===== config.mk =====
export PLATFORM = ihp-sg13g2
export DESIGN_NAME = shift_reg_universal
export DESIGN_NICKNAME = d
export VERILOG_FILES = /design/src/rtl/shift_reg_universal.sv
export SDC_FILE = /design/constraint.sdc
export NUM_CORES = 1
export LEC_CHECK = 0
export BUFFER_PORTS_ARGS = -buffer_cell sg13g2_buf_4
export CAP_MARGIN = 15
export CORE_AREA = 24 24 87 90
export DETAILED_ROUTE_END_ITERATION = 16
export DIE_AREA = 0 0 111 114
export HOLD_SLACK_MARGIN = 0.02
export PLACE_DENSITY = 0.4
export SYNTH_ARGS = -nofsm -noshare
export SYNTH_HDL_FRONTEND = slang
export SYNTH_SLANG_ARGS = --single-unit

===== constraint.sdc =====
create_clock -name clk -period 0.95 [get_ports clk]
set_clock_uncertainty 0.2 [all_clocks]
set_input_delay 0.19 -clock clk [delete_from_list [all_inputs] [get_ports clk]]
set_output_delay 0.19 -clock clk [all_outputs]
set_load 0.01 [all_outputs]

===== src/rtl/shift_reg_universal.sv =====
// shift_reg_universal: parametrised universal shift register.
//
// Per-cycle mode select (hold / shift right / shift left / parallel load) with
// serial in/out at both ends. A saturating shift counter reports how many
// shifts have happened since the last load or reset, and done pulses for one
// cycle on the WIDTH-th shift so a PISO user knows the word has left.
//
// Optional feature macro: ROTATE_EN. When defined, the rot port exists and
// rot=1 makes shifts wrap around instead of taking sin_msb/sin_lsb.
//
// Ports:
//   clk       in   1      rising-edge clock
//   reset_n   in   1      asynchronous active-low reset
//   mode      in   2      00 hold, 01 shift right, 10 shift left, 11 load
//   d         in   WIDTH  parallel load data
//   sin_msb   in   1      serial input entering at MSB on shift right
//   sin_lsb   in   1      serial input entering at LSB on shift left
//   rot       in   1      (ROTATE_EN only) 1 = shifts wrap
//   q         out  WIDTH  register contents
//   sout_lsb  out  1      q[0], bit leaving on shift right
//   sout_msb  out  1      q[WIDTH-1], bit leaving on shift left
//   bit_cnt   out  CNT_W  shifts since last load/reset, saturating at WIDTH
//   done      out  1      one-cycle pulse on the WIDTH-th shift
module shift_reg_universal #(
   parameter int unsigned      WIDTH     = 4,
   parameter logic [WIDTH-1:0] RESET_VAL = '0,
   // Derived; do not override.
   parameter int unsigned      CNT_W     = $clog2(WIDTH + 1)
) (
   input  logic             clk,
   input  logic             reset_n,
   input  logic [1:0]       mode,
   input  logic [WIDTH-1:0] d,
   input  logic             sin_msb,
   input  logic             sin_lsb,
`ifdef ROTATE_EN
   input  logic             rot,
`endif
   output logic [WIDTH-1:0] q,
   output logic             sout_lsb,
   output logic             sout_msb,
   output logic [CNT_W-1:0] bit_cnt,
   output logic             done
);

   localparam logic [1:0] MODE_HOLD = 2'b00;
   localparam logic [1:0] MODE_SHR  = 2'b01;
   localparam logic [1:0] MODE_SHL  = 2'b10;
   localparam logic [1:0] MODE_LOAD = 2'b11;

   localparam logic [CNT_W-1:0] CNT_MAX = CNT_W'(WIDTH);

   logic [WIDTH-1:0] q_q, q_d;
   logic [CNT_W-1:0] cnt_q, cnt_d;
   logic             done_q, done_d;
   logic             fill_msb, fill_lsb;
   logic             shift_en;

   // Bits entering the register on a shift: serial inputs or the wrapped end.
   always_comb begin
`ifdef ROTATE_EN
      fill_msb = rot ? q_q[0]       : sin_msb;
      fill_lsb = rot ? q_q[WIDTH-1] : sin_lsb;
`else
      fill_msb = sin_msb;
      fill_lsb = sin_lsb;
`endif
   end

   always_comb begin
      q_d      = q_q;
      cnt_d    = cnt_q;
      done_d   = 1'b0;
      shift_en = 1'b0;
      case (mode)
         MODE_HOLD: ;
         MODE_SHR: begin
            q_d      = {fill_msb, q_q[WIDTH-1:1]};
            shift_en = 1'b1;
         end
         MODE_SHL: begin
            q_d      = {q_q[WIDTH-2:0], fill_lsb};
            shift_en = 1'b1;
         end
         MODE_LOAD: begin
            q_d   = d;
            cnt_d = '0;
         end
         default: ;
      endcase
      // Counter stops at WIDTH, so done fires only on the transition into it.
      if (shift_en && (cnt_q != CNT_MAX)) begin
         cnt_d  = cnt_q + CNT_W'(1);
         done_d = (cnt_q == CNT_MAX - CNT_W'(1));
      end
   end

   always_ff @(posedge clk or negedge reset_n) begin
      if (!reset_n) begin
         q_q    <= RESET_VAL;
         cnt_q  <= '0;
         done_q <= 1'b0;
      end else begin
         q_q    <= q_d;
         cnt_q  <= cnt_d;
         done_q <= done_d;
      end
   end

   assign q        = q_q;
   assign sout_lsb = q_q[0];
   assign sout_msb = q_q[WIDTH-1];
   assign bit_cnt  = cnt_q;
   assign done     = done_q;

endmodule


Word-level counts from Yosys, hierarchy flattened
Cells that the tools add are included.

storage, ports and cells
  input port bits = 10
  output and inout port bits = 10
  word-level logic and storage cells = 18
  flip-flop bits (word level) = 8

operators by class
  add/subtract/negate cells = 1
  reduce and logical (&&, ||, !) cells = 4
  equality and inequality tests = 5
  mux-type cells = 5

operators by type and width
  cell                                                              count
  4-bit one-hot mux with 3 select lines                             1
  3-bit 2-to-1 mux                                                  2
  2-bit == test (second input constant)                             2
  3-bit by 1-bit adder with 3-bit output (second input constant)    1
  3-bit by 2-bit == test with 1-bit output (second input constant)  1
  3-bit != test (second input constant)                             1
  3-bit nonzero test                                                1
  2-bit by 1-bit == test with 1-bit output (second input constant)  1
  1-bit 2-to-1 mux                                                  2
  2-bit nonzero test                                                1
  2-bit OR reduction                                                1
  1-bit logical AND                                                 1

Logic depth before layout (Yosys ltp)
Gate-level depths: netlist (run 1).

  depth after elaboration = 5
  depth in mapped cells = 4
  depth with buffers taken out = 3

Least setup slack after synthesis (run 1)
Ideal clock, no wire load.

  path type = input port to flip-flop
  start = input port mode[0]
  end = register cnt_q[0] (netlist: bit_cnt[0])
  stages = 4
  path buffers = 1
  data arrival time = 0.561 ns
  path slack = 0.072 ns
  cells stage by stage = buf_16 -> nand2b_1 -> a221oi_1 -> a21o_1

between the ends
  longest elaborated chain between the ends = 5
  elaborated cells on any way between the ends = 8

RTL lines
  element                                                                    line  RTL
  start, declared                                                            32    input logic [1:0] mode,
  2-bit == test or 2-bit by 1-bit == test with 1-bit output (tied branches)  75    case (mode)
  2-bit OR reduction (no source line)                                        --
  1-bit 2-to-1 mux                                                           75
  1-bit logical AND                                                          92    if (shift_en && (cnt_q != CNT_MAX)) begin
  3-bit 2-to-1 mux or 2-bit nonzero test (tied branches)                     --
  end signal, assigned                                                       105   cnt_q <= cnt_d;
  end, declared                                                              54    logic [CNT_W-1:0] cnt_q, cnt_d;

Parallel ways exist; a longest one is shown, timed or not.
A chain may end at the register's enable or synchronous reset.

Final worst setup path (run 1)
  start = register cnt_q[0] (netlist: bit_cnt[0])
  end = output port bit_cnt[0]

RTL lines
  element        line  RTL
  end, declared  42    output logic [CNT_W-1:0] bit_cnt,

No word-level cell between the ends.

==> impl_metrics.env, run 1 <==
export IMPL_outcome="finished clean"
export IMPL_hold_path_end="bit_cnt[2]$_DFFE_PN0P_"
export IMPL_drt_wl_total_um=1750
export IMPL_dp_hpwl_um=1440
export IMPL_crit_chain="buf_8 -> buf_4"
export IMPL_timing_rr_end="bit_cnt[2]$_DFFE_PN0P_"
export IMPL_synthSimpleGateAreaFrac_pct=9.87
export IMPL_dp_cells=54
export IMPL_nWellTaps=0
export IMPL_drcViolationCount=0
export IMPL_cts_htree_levels=1
export IMPL_finalCritPeriodShare_pct=95.1
export IMPL_synth_avg_cell_area_um2=24.3
export IMPL_relSlewSlack_pct=95.3
export IMPL_ir_drop_mv=3.35
export IMPL_drv_slew=0
export IMPL_syn_nets=44
export IMPL_post_drt_wl_per_cell_um=30.1
export IMPL_start_util_pct=21.8
export IMPL_finalNonFillerCells=58
export IMPL_final_nets=70
export IMPL_drtIter0Drc=37
export IMPL_yosys_warnings=1
export IMPL_synth_area_leaders="dfrbpq_1 47%, mux4_1 18%, buf_16 11%, a21oi_1 4.4%, a221oi_1 3.5%"
export IMPL_area_growth_pct=37.9
export IMPL_rsz0062_at_grt="no"
export IMPL_timing_setup_tns_ns=0
export IMPL_grt_pass1_wl_um=2530
export IMPL_critPathCaptureType="primary output"
export IMPL_cp_arrival_ns=0.51
export IMPL_core_area_um2=3800
export IMPL_final_common_cell="buf_4"
export IMPL_drv_fanout=0
export IMPL_crit_type="reg -> out"
export IMPL_cp_slowest_cell="dfrbpq_2"
export IMPL_clkTransAtPathRegs_ns=0.05
export IMPL_maxCapViolCount=0
export IMPL_die_y_um=114
export IMPL_synth_mux_area_share_pct=18.4
export IMPL_ios=20
export IMPL_power_density_nw_per_um2=992
export IMPL_grtUsagemetal4_pct=0
export IMPL_rows=16
export IMPL_place_congestion=0.491
export IMPL_final_util_pct=30.0
export IMPL_critPathMaxFanout=5
export IMPL_use_metal2_pct=5.32
export IMPL_r2r_cells=3
export IMPL_track_usage_pct=1.96
export IMPL_cp_required_ns=0.56
export IMPL_start_kind="register"
export IMPL_drive_above_1_share_pct=53.4
export IMPL_grt_use_metal3_pct=2.84
export IMPL_grt_pass1_vias=345
export IMPL_min_from="mode[0]"
export IMPL_syn_area_um2=827
export IMPL_synth_top_area_cell="dfrbpq_1"
export IMPL_viasPerCell=5.64
export IMPL_final_cell_mix="19 x buf_4, 5 x dfrbpq_1, 4 x a21oi_1, 4 x mux4_1, 4 x buf_8"
export IMPL_hold_depth=2
export IMPL_fmax_mhz=1110
export IMPL_cts_root_buf="buf_2"
export IMPL_clock_latency_ns=0.15
export IMPL_grt_max_degree=9
export IMPL_hold_class="in -> reg"
export IMPL_cts_tree="done"
export IMPL_synth_top_area_share_pct=47.4
export IMPL_reg2reg_slack_ns=0.07
export IMPL_first_pass_iters=2
export IMPL_worst_pin_slew_ns=0.117
export IMPL_cpPeakStageDelay_ns=0.20
export IMPL_antenna_left=0
export IMPL_synth_comb_area_leader="multiplexers"
export IMPL_die_area_um2=12700
export IMPL_top_usage_layer="Metal2"
export IMPL_final_setup_viol_count=0
export IMPL_synth_compound_area_share_pct=11.0
export IMPL_yosysUniqueCellTypes=14
export IMPL_synthXorXnorAreaFrac_pct=0
export IMPL_r2r_start="bit_cnt[1]$_DFFE_PN0P_"
export IMPL_postSynthCellCount=34
export IMPL_clockBufferDepth=2
export IMPL_n_antenna_cell=0
export IMPL_nFillCells=253
export IMPL_antenna_found_initial=0
export IMPL_yosysSeqAreaShare_pct=47.4
export IMPL_chipWidth_um=111
export IMPL_numCtsBuffers=3
export IMPL_hold_viol_final=0
export IMPL_gr_total_overflow=0
export IMPL_num_vias=327
export IMPL_leakage_nw=176
export IMPL_ys_ff_latch=8
export IMPL_post_route_min_period_ns=0.904
export IMPL_clock_sinks=8
export IMPL_portBuffers=19
[cell usage after synthesis]
library cell	instances
nor2_1	1
buf_16	2
or2_2	1
mux4_1	4
buf_1	2
a221oi_1	2
nor3_1	1
and2_1	2
nand2b_1	3
a21oi_1	4
nor2b_1	1
a21o_1	2
dfrbpq_1	8
inv_1	1
[logic make-up after synthesis]
group | after synthesis
AND/OR/NAND/NOR | 9
buffers and inverters | 5
AO/OA/AOI/OAI | 8
flip-flops | 8
multiplexers | 4
[final cells by class]
class / instances / area [um2] / share of cell area [%]
clock buffer: 3 / 27.2 / 2.38
inverter: 1 / 5.44 / 0.477
multi-input combinational: 21 / 327 / 28.6
sequential: 8 / 397 / 34.8
timing repair buffer: 25 / 385 / 33.7
[through the flow]
step	setup WS (ns)	area, um2	hold WS [ns]	power, mW
finish	0.0462	1140	0.0256	1.13
global placement	0.0396	1070	0.154	0.944
CTS	0.00224	1100	0.0305	1.08
detailed placement	0.0275	1070	0.147	0.939
floorplan	0.0719	827	0.0870	0.756
global route	0.00466	1140	0.0256	1.20
[report_power, final]
group | switching (mW) | internal, mW
logic | 0.122 | 0.245
registers | 0.0561 | 0.576
clock network | 0.0701 | 0.0624
[layer usage]
layer   part of all wire [%]  wire [um]
Metal2                    61       1060
Metal3                    39        685
Metal4                     0          0
Metal5                     0          0
[worst max path at each step]
| stage | from | end | depth (start not counted) | slack [ns] |
|---|---|---|---|---|
| final | bit_cnt[0]$_DFFE_PN0P_ | bit_cnt[0] | 2 | 0.05 |
| after CTS | bit_cnt[0]$_DFFE_PN0P_ | bit_cnt[0] | 2 | 0.002 |
| after global placement | mode[0] | bit_cnt[0]$_DFFE_PN0P_ | 4 | 0.04 |
| after global routing | bit_cnt[1]$_DFFE_PN0P_ | bit_cnt[2]$_DFFE_PN0P_ | 3 | 0.005 |
| after floorplan | mode[0] | bit_cnt[0]$_DFFE_PN0P_ | 4 | 0.07 |
| after detailed placement | mode[0] | bit_cnt[0]$_DFFE_PN0P_ | 4 | 0.03 |
[critical path, delay by kind of cell, from the launching register on]
| kind | cells | cell delay [ns] |
|---|---|---|
| DFF | 1 | 0.20 |
| buffers and inverters | 2 | 0.16 |
[repair_timing]
item                                    in CTS  in global routing
hold buffers                                 0                  0
pin swaps                                    0                  3
endpoints found under the setup margin       1                  4
setup buffers                                0                  1
resized for setup                            1                  7
[registers in the layout, indices dropped and copies added (netlist names)]
name	count
q	4
done	1
bit_cnt	3
Note: power is estimated with default switching activity, not from simulation.
==> run 2: changes to the inputs <==
- CELL_PAD_IN_SITES_DETAIL_PLACEMENT: default -> 0
- CELL_PAD_IN_SITES_GLOBAL_PLACEMENT: default -> 1
- PLACE_DENSITY: 0.4 -> 0.47
==> impl_metrics.env, run 2 (same netlist as run 1, synthesis figures left out) <==
export IMPL_hold_viol_final=0
export IMPL_p_comb_share_pct=29.3
export IMPL_post_place_ws_ns=0.0245
export IMPL_chipWidth_um=111
export IMPL_core_area_um2=3800
export IMPL_cp_arrival_ns=0.51
export IMPL_start_kind="register"
export IMPL_cts_tree="done"
export IMPL_numCtsBuffers=3
export IMPL_drive_above_1_share_pct=51.7
export IMPL_power_switching_mw=0.235
export IMPL_dp_hpwl_um=1490
export IMPL_pwr_share_seq_pct=58.7
export IMPL_grtUsagemetal4_pct=0
export IMPL_drtIter0Drc=44
export IMPL_rsz0062_at_grt="no"
export IMPL_die_area_um2=12700
export IMPL_r2r_start="bit_cnt[1]$_DFFE_PN0P_"
export IMPL_ios=20
export IMPL_grt_pass1_vias=370
export IMPL_relSlewSlack_pct=95.4
export IMPL_clkTransAtPathRegs_ns=0.05
export IMPL_final_setup_viol_count=0
export IMPL_reg2reg_slack_ns=0.07
export IMPL_hold_class="in -> reg"
export IMPL_largest_register_ffs=4
export IMPL_hold_buffers=0
export IMPL_place_congestion=0.488
export IMPL_antenna_found_initial=0
export IMPL_outcome="finished clean"
export IMPL_fin_ws_ns=0.0529
export IMPL_r2r_cells=3
export IMPL_fmax_mhz=1110
export IMPL_timing_setup_tns_ns=0
export IMPL_first_pass_iters=4
export IMPL_final_cell_mix="19 x buf_4, 5 x dfrbpq_1, 4 x a21oi_1, 4 x mux4_1, 4 x buf_2"
export IMPL_min_from="mode[0]"
export IMPL_critPathMaxFanout=5
export IMPL_crit_type="reg -> out"
export IMPL_gr_total_overflow=0
export IMPL_hold_depth=2
export IMPL_track_usage_pct=2.04
export IMPL_cp_startpoint="bit_cnt[0]$_DFFE_PN0P_"
export IMPL_drv_fanout=0
export IMPL_drcViolationCount=0
export IMPL_viasPerCell=5.59
export IMPL_clockPowerShare_pct=12.0
export IMPL_finalCritPeriodShare_pct=94.4
export IMPL_post_drt_wl_per_cell_um=29.4
export IMPL_cp_required_ns=0.56
export IMPL_drt_wl_total_um=1700
export IMPL_area_growth_pct=34.2
export IMPL_grt_max_degree=9
export IMPL_clock_latency_ns=0.15
export IMPL_antenna_left=0
export IMPL_top_usage_layer="Metal2"
export IMPL_ir_drop_mv=4.06
export IMPL_start_util_pct=21.8
export IMPL_use_metal2_pct=5.59
export IMPL_portBuffers=19
export IMPL_hold_path_end="q[1]$_DFFE_PN0P_"
export IMPL_timing_rr_end="bit_cnt[2]$_DFFE_PN0P_"
export IMPL_n_antenna_cell=0
export IMPL_final_nets=70
export IMPL_power_density_nw_per_um2=973
export IMPL_postCtsSetupRepairBufs=0
export IMPL_die_y_um=114
export IMPL_grt_pass1_wl_um=2650
export IMPL_clock_sinks=8
export IMPL_cts_root_buf="buf_2"
export IMPL_num_vias=324
export IMPL_nWellTaps=0
export IMPL_post_route_min_period_ns=0.897
export IMPL_grt_use_metal3_pct=2.93
export IMPL_critPathCaptureType="primary output"
export IMPL_cts_htree_levels=1
export IMPL_leakage_nw=174
export IMPL_clockBufferDepth=2
export IMPL_maxCapViolCount=0
export IMPL_worst_pin_slew_ns=0.114
export IMPL_switching_share_pct=21.7
export IMPL_fin_hold_ws_ns=0.0483
export IMPL_final_common_cell="buf_4"
export IMPL_rows=16
export IMPL_intPower_mw=0.846
export IMPL_drv_slew=0
[run 2: per-layer routing]
layer / part of all wire (%) / wire length (um)
Metal5: 0 / 0
Metal3: 37 / 630
Metal2: 62 / 1060
Metal4: 1.1 / 19
[run 2: how the worst max path moves through the flow]
| stage | end | slack [ns] |
|---|---|---|
| floorplan | bit_cnt[0]$_DFFE_PN0P_ | 0.07 |
| global placement | bit_cnt[0]$_DFFE_PN0P_ | 0.02 |
| detailed placement | q[0]$_DFFE_PN0P_ | 0.02 |
| CTS | bit_cnt[0] | 0.02 |
| global route | bit_cnt[2]$_DFFE_PN0P_ | 0.007 |
| finish | bit_cnt[0] | 0.05 |
[run 2: power groups by stage]
stage | sequential (mW) | combinational [mW] | clock, mW
after global routing | 0.650 | 0.349 | 0.152
after global placement | 0.625 | 0.318 | 0
after CTS | 0.625 | 0.305 | 0.135
after detailed placement | 0.623 | 0.317 | 0
final | 0.635 | 0.316 | 0.129
after floorplan | 0.637 | 0.119 | 0
[run 2: layout make-up]
class | instances | area, um2
Clock buffer | 3 | 27.2
Fill cell | 270 | 2690
Inverter | 1 | 5.44
Multi-Input combinational cell | 21 | 327
Sequential cell | 8 | 397
Timing Repair Buffer | 25 | 354
[run 2: metrics by stage]
stage / total power, mW / cells / util, % / instance area (um2)
3_5_place_dp: 0.940 / 56 / 28.1 / 1070
4_1_cts: 1.06 / 58 / 28.6 / 1090
2_1_floorplan: 0.756 / 34 / - / 827
5_1_grt: 1.15 / 58 / 29.2 / 1110
6_report: 1.08 / 58 / 29.2 / 1110
3_3_place_gp: 0.944 / 56 / 28.1 / 1070
[run 2: worst max-delay path: stages (launching register included)]
cell      delay [ns]
dfrbpq_2        0.20
buf_8           0.08
buf_4           0.08
[run 2: what timing repair did]
action | in CTS | in global routing
resized for setup | 1 | 5
setup endpoints to repair | 2 | 3
pin swaps | 0 | 0
gates cloned | 0 | 0
endpoints found under the hold margin | 0 | 0
==> run 3: changes to the inputs <==
- PLACE_DENSITY: 0.47 -> default
- PLACE_DENSITY_LB_ADDON: default -> 0.25
==> impl_metrics.env, run 3 (same netlist as run 1, synthesis figures left out) <==
export IMPL_final_cell_mix="19 x buf_4, 5 x buf_2, 5 x dfrbpq_1"
export IMPL_r2r_cells=3
export IMPL_drt_wl_total_um=1750
export IMPL_clkTransAtPathRegs_ns=0.05
export IMPL_drive_above_1_share_pct=50.8
export IMPL_finalNonFillerCells=59
export IMPL_first_pass_iters=3
export IMPL_maxCapViolCount=0
export IMPL_worst_pin_slew_ns=0.117
export IMPL_rsz0062_at_grt="yes"
export IMPL_hold_class="in -> reg"
export IMPL_nWellTaps=0
export IMPL_clock_sinks=8
export IMPL_critPathMaxFanout=3
export IMPL_cp_slowest_cell="dfrbpq_2"
export IMPL_dp_hpwl_um=1490
export IMPL_drv_slew=0
export IMPL_gr_total_overflow=0
export IMPL_clock_latency_ns=0.16
export IMPL_nFillCells=259
export IMPL_start_util_pct=21.8
export IMPL_drtIter0Drc=94
export IMPL_cp_arrival_ns=0.53
export IMPL_relSlewSlack_pct=95.3
export IMPL_leakage_nw=175
export IMPL_rows=16
export IMPL_fin_hold_ws_ns=0.0378
export IMPL_cpPeakStageDelay_ns=0.20
export IMPL_cts_root_buf="buf_2"
export IMPL_final_common_cell="buf_4"
export IMPL_final_nets=71
export IMPL_track_usage_pct=2.07
export IMPL_cts_htree_levels=1
export IMPL_antenna_left=0
export IMPL_cp_required_ns=0.56
export IMPL_grt_max_degree=9
export IMPL_clockBufferDepth=2
export IMPL_fmax_mhz=1090
export IMPL_final_setup_viol_count=0
export IMPL_core_area_um2=3800
export IMPL_die_y_um=114
export IMPL_portBuffers=19
export IMPL_cts_tree="done"
export IMPL_grt_pass1_vias=379
export IMPL_dp_cells=56
export IMPL_ios=20
export IMPL_ir_drop_mv=3.30
export IMPL_grt_pass1_wl_um=2690
export IMPL_drv_fanout=0
export IMPL_critPathCaptureType="primary output"
export IMPL_crit_type="reg -> out"
export IMPL_numCtsBuffers=3
export IMPL_drcViolationCount=0
export IMPL_power_density_nw_per_um2=984
export IMPL_start_kind="register"
export IMPL_place_congestion=0.490
export IMPL_hold_depth=2
export IMPL_finalCritPeriodShare_pct=96.8
export IMPL_chipWidth_um=111
export IMPL_num_vias=326
export IMPL_post_drt_wl_per_cell_um=29.7
export IMPL_post_route_min_period_ns=0.920
export IMPL_viasPerCell=5.53
export IMPL_antenna_found_initial=0
export IMPL_hold_viol_final=0
export IMPL_outcome="finished clean"
export IMPL_n_antenna_cell=0
export IMPL_die_area_um2=12700
export IMPL_crit_chain="buf_2 -> buf_4"
export IMPL_hold_buffers=0
export IMPL_area_growth_pct=35.1
export IMPL_largest_register_ffs=4
## run 3: repair_timing
action                                  in CTS  in global routing
gates resized for setup                      1                  5
setup buffers                                0                  0
endpoints found under the setup margin       1                  3
hold endpoints to repair                     0                  0
## run 3: final timing paths
kind	start	to	slack, ns
hold / removal	mode[0]	q[2]$_DFFE_PN0P_	0.04
max in group asynchronous	reset_n	q[3]$_DFFE_PN0P_	0.48
setup reg to reg	bit_cnt[0]$_DFFE_PN0P_	bit_cnt[2]$_DFFE_PN0P_	0.06
min in group asynchronous	reset_n	done$_DFF_PN0_	0.05
hold reg to reg	bit_cnt[2]$_DFFE_PN0P_	bit_cnt[2]$_DFFE_PN0P_	0.12
setup / recovery	bit_cnt[1]$_DFFE_PN0P_	bit_cnt[1]	0.03
## run 3: critical path: cells and delay by family (launching register included)
family                 cells  cell delay, ns
DFF                        1            0.20
buffers and inverters      2            0.17
## run 3: layout make-up
cell class	count	area, um2	share of cell area, %
Timing Repair Buffer	26	363	32.5
Sequential cell	8	397	35.6
Clock buffer	3	27.2	2.44
Multi-Input combinational cell	21	325	29.1
Inverter	1	5.44	0.487
## run 3: power by group
part / switching (mW) / total (mW) / internal, mW
registers: 0.0546 / 0.630 / 0.576
clock network: 0.0763 / 0.139 / 0.0625
logic: 0.116 / 0.330 / 0.214
total: 0.247 / 1.10 / 0.852
## run 3: per-stage QoR
step / area [um2] / worst slack (ns) / TNS, ns / util (%) / total power [mW]
after floorplan: 827 / 0.0719 / 0 / - / 0.756
after global placement: 1070 / 0.0305 / 0 / 28.1 / 0.942
after global routing: 1120 / -0.0181 / -0.0181 / 29.4 / 1.16
after detailed placement: 1070 / 0.0187 / 0 / 28.1 / 0.938
final: 1120 / 0.0302 / 0 / 29.4 / 1.10
after CTS: 1100 / 0.000624 / 0 / 28.8 / 1.07
## run 3: layer usage
metal	wire (um)	up-vias	GRT usage (%)	share of wire [%]
Metal5	0	-	0	0
Metal4	2	0	0	0.11
Metal3	690	2	2.90	39
Metal2	1060	140	5.78	60
Metal1	-	184	-	-
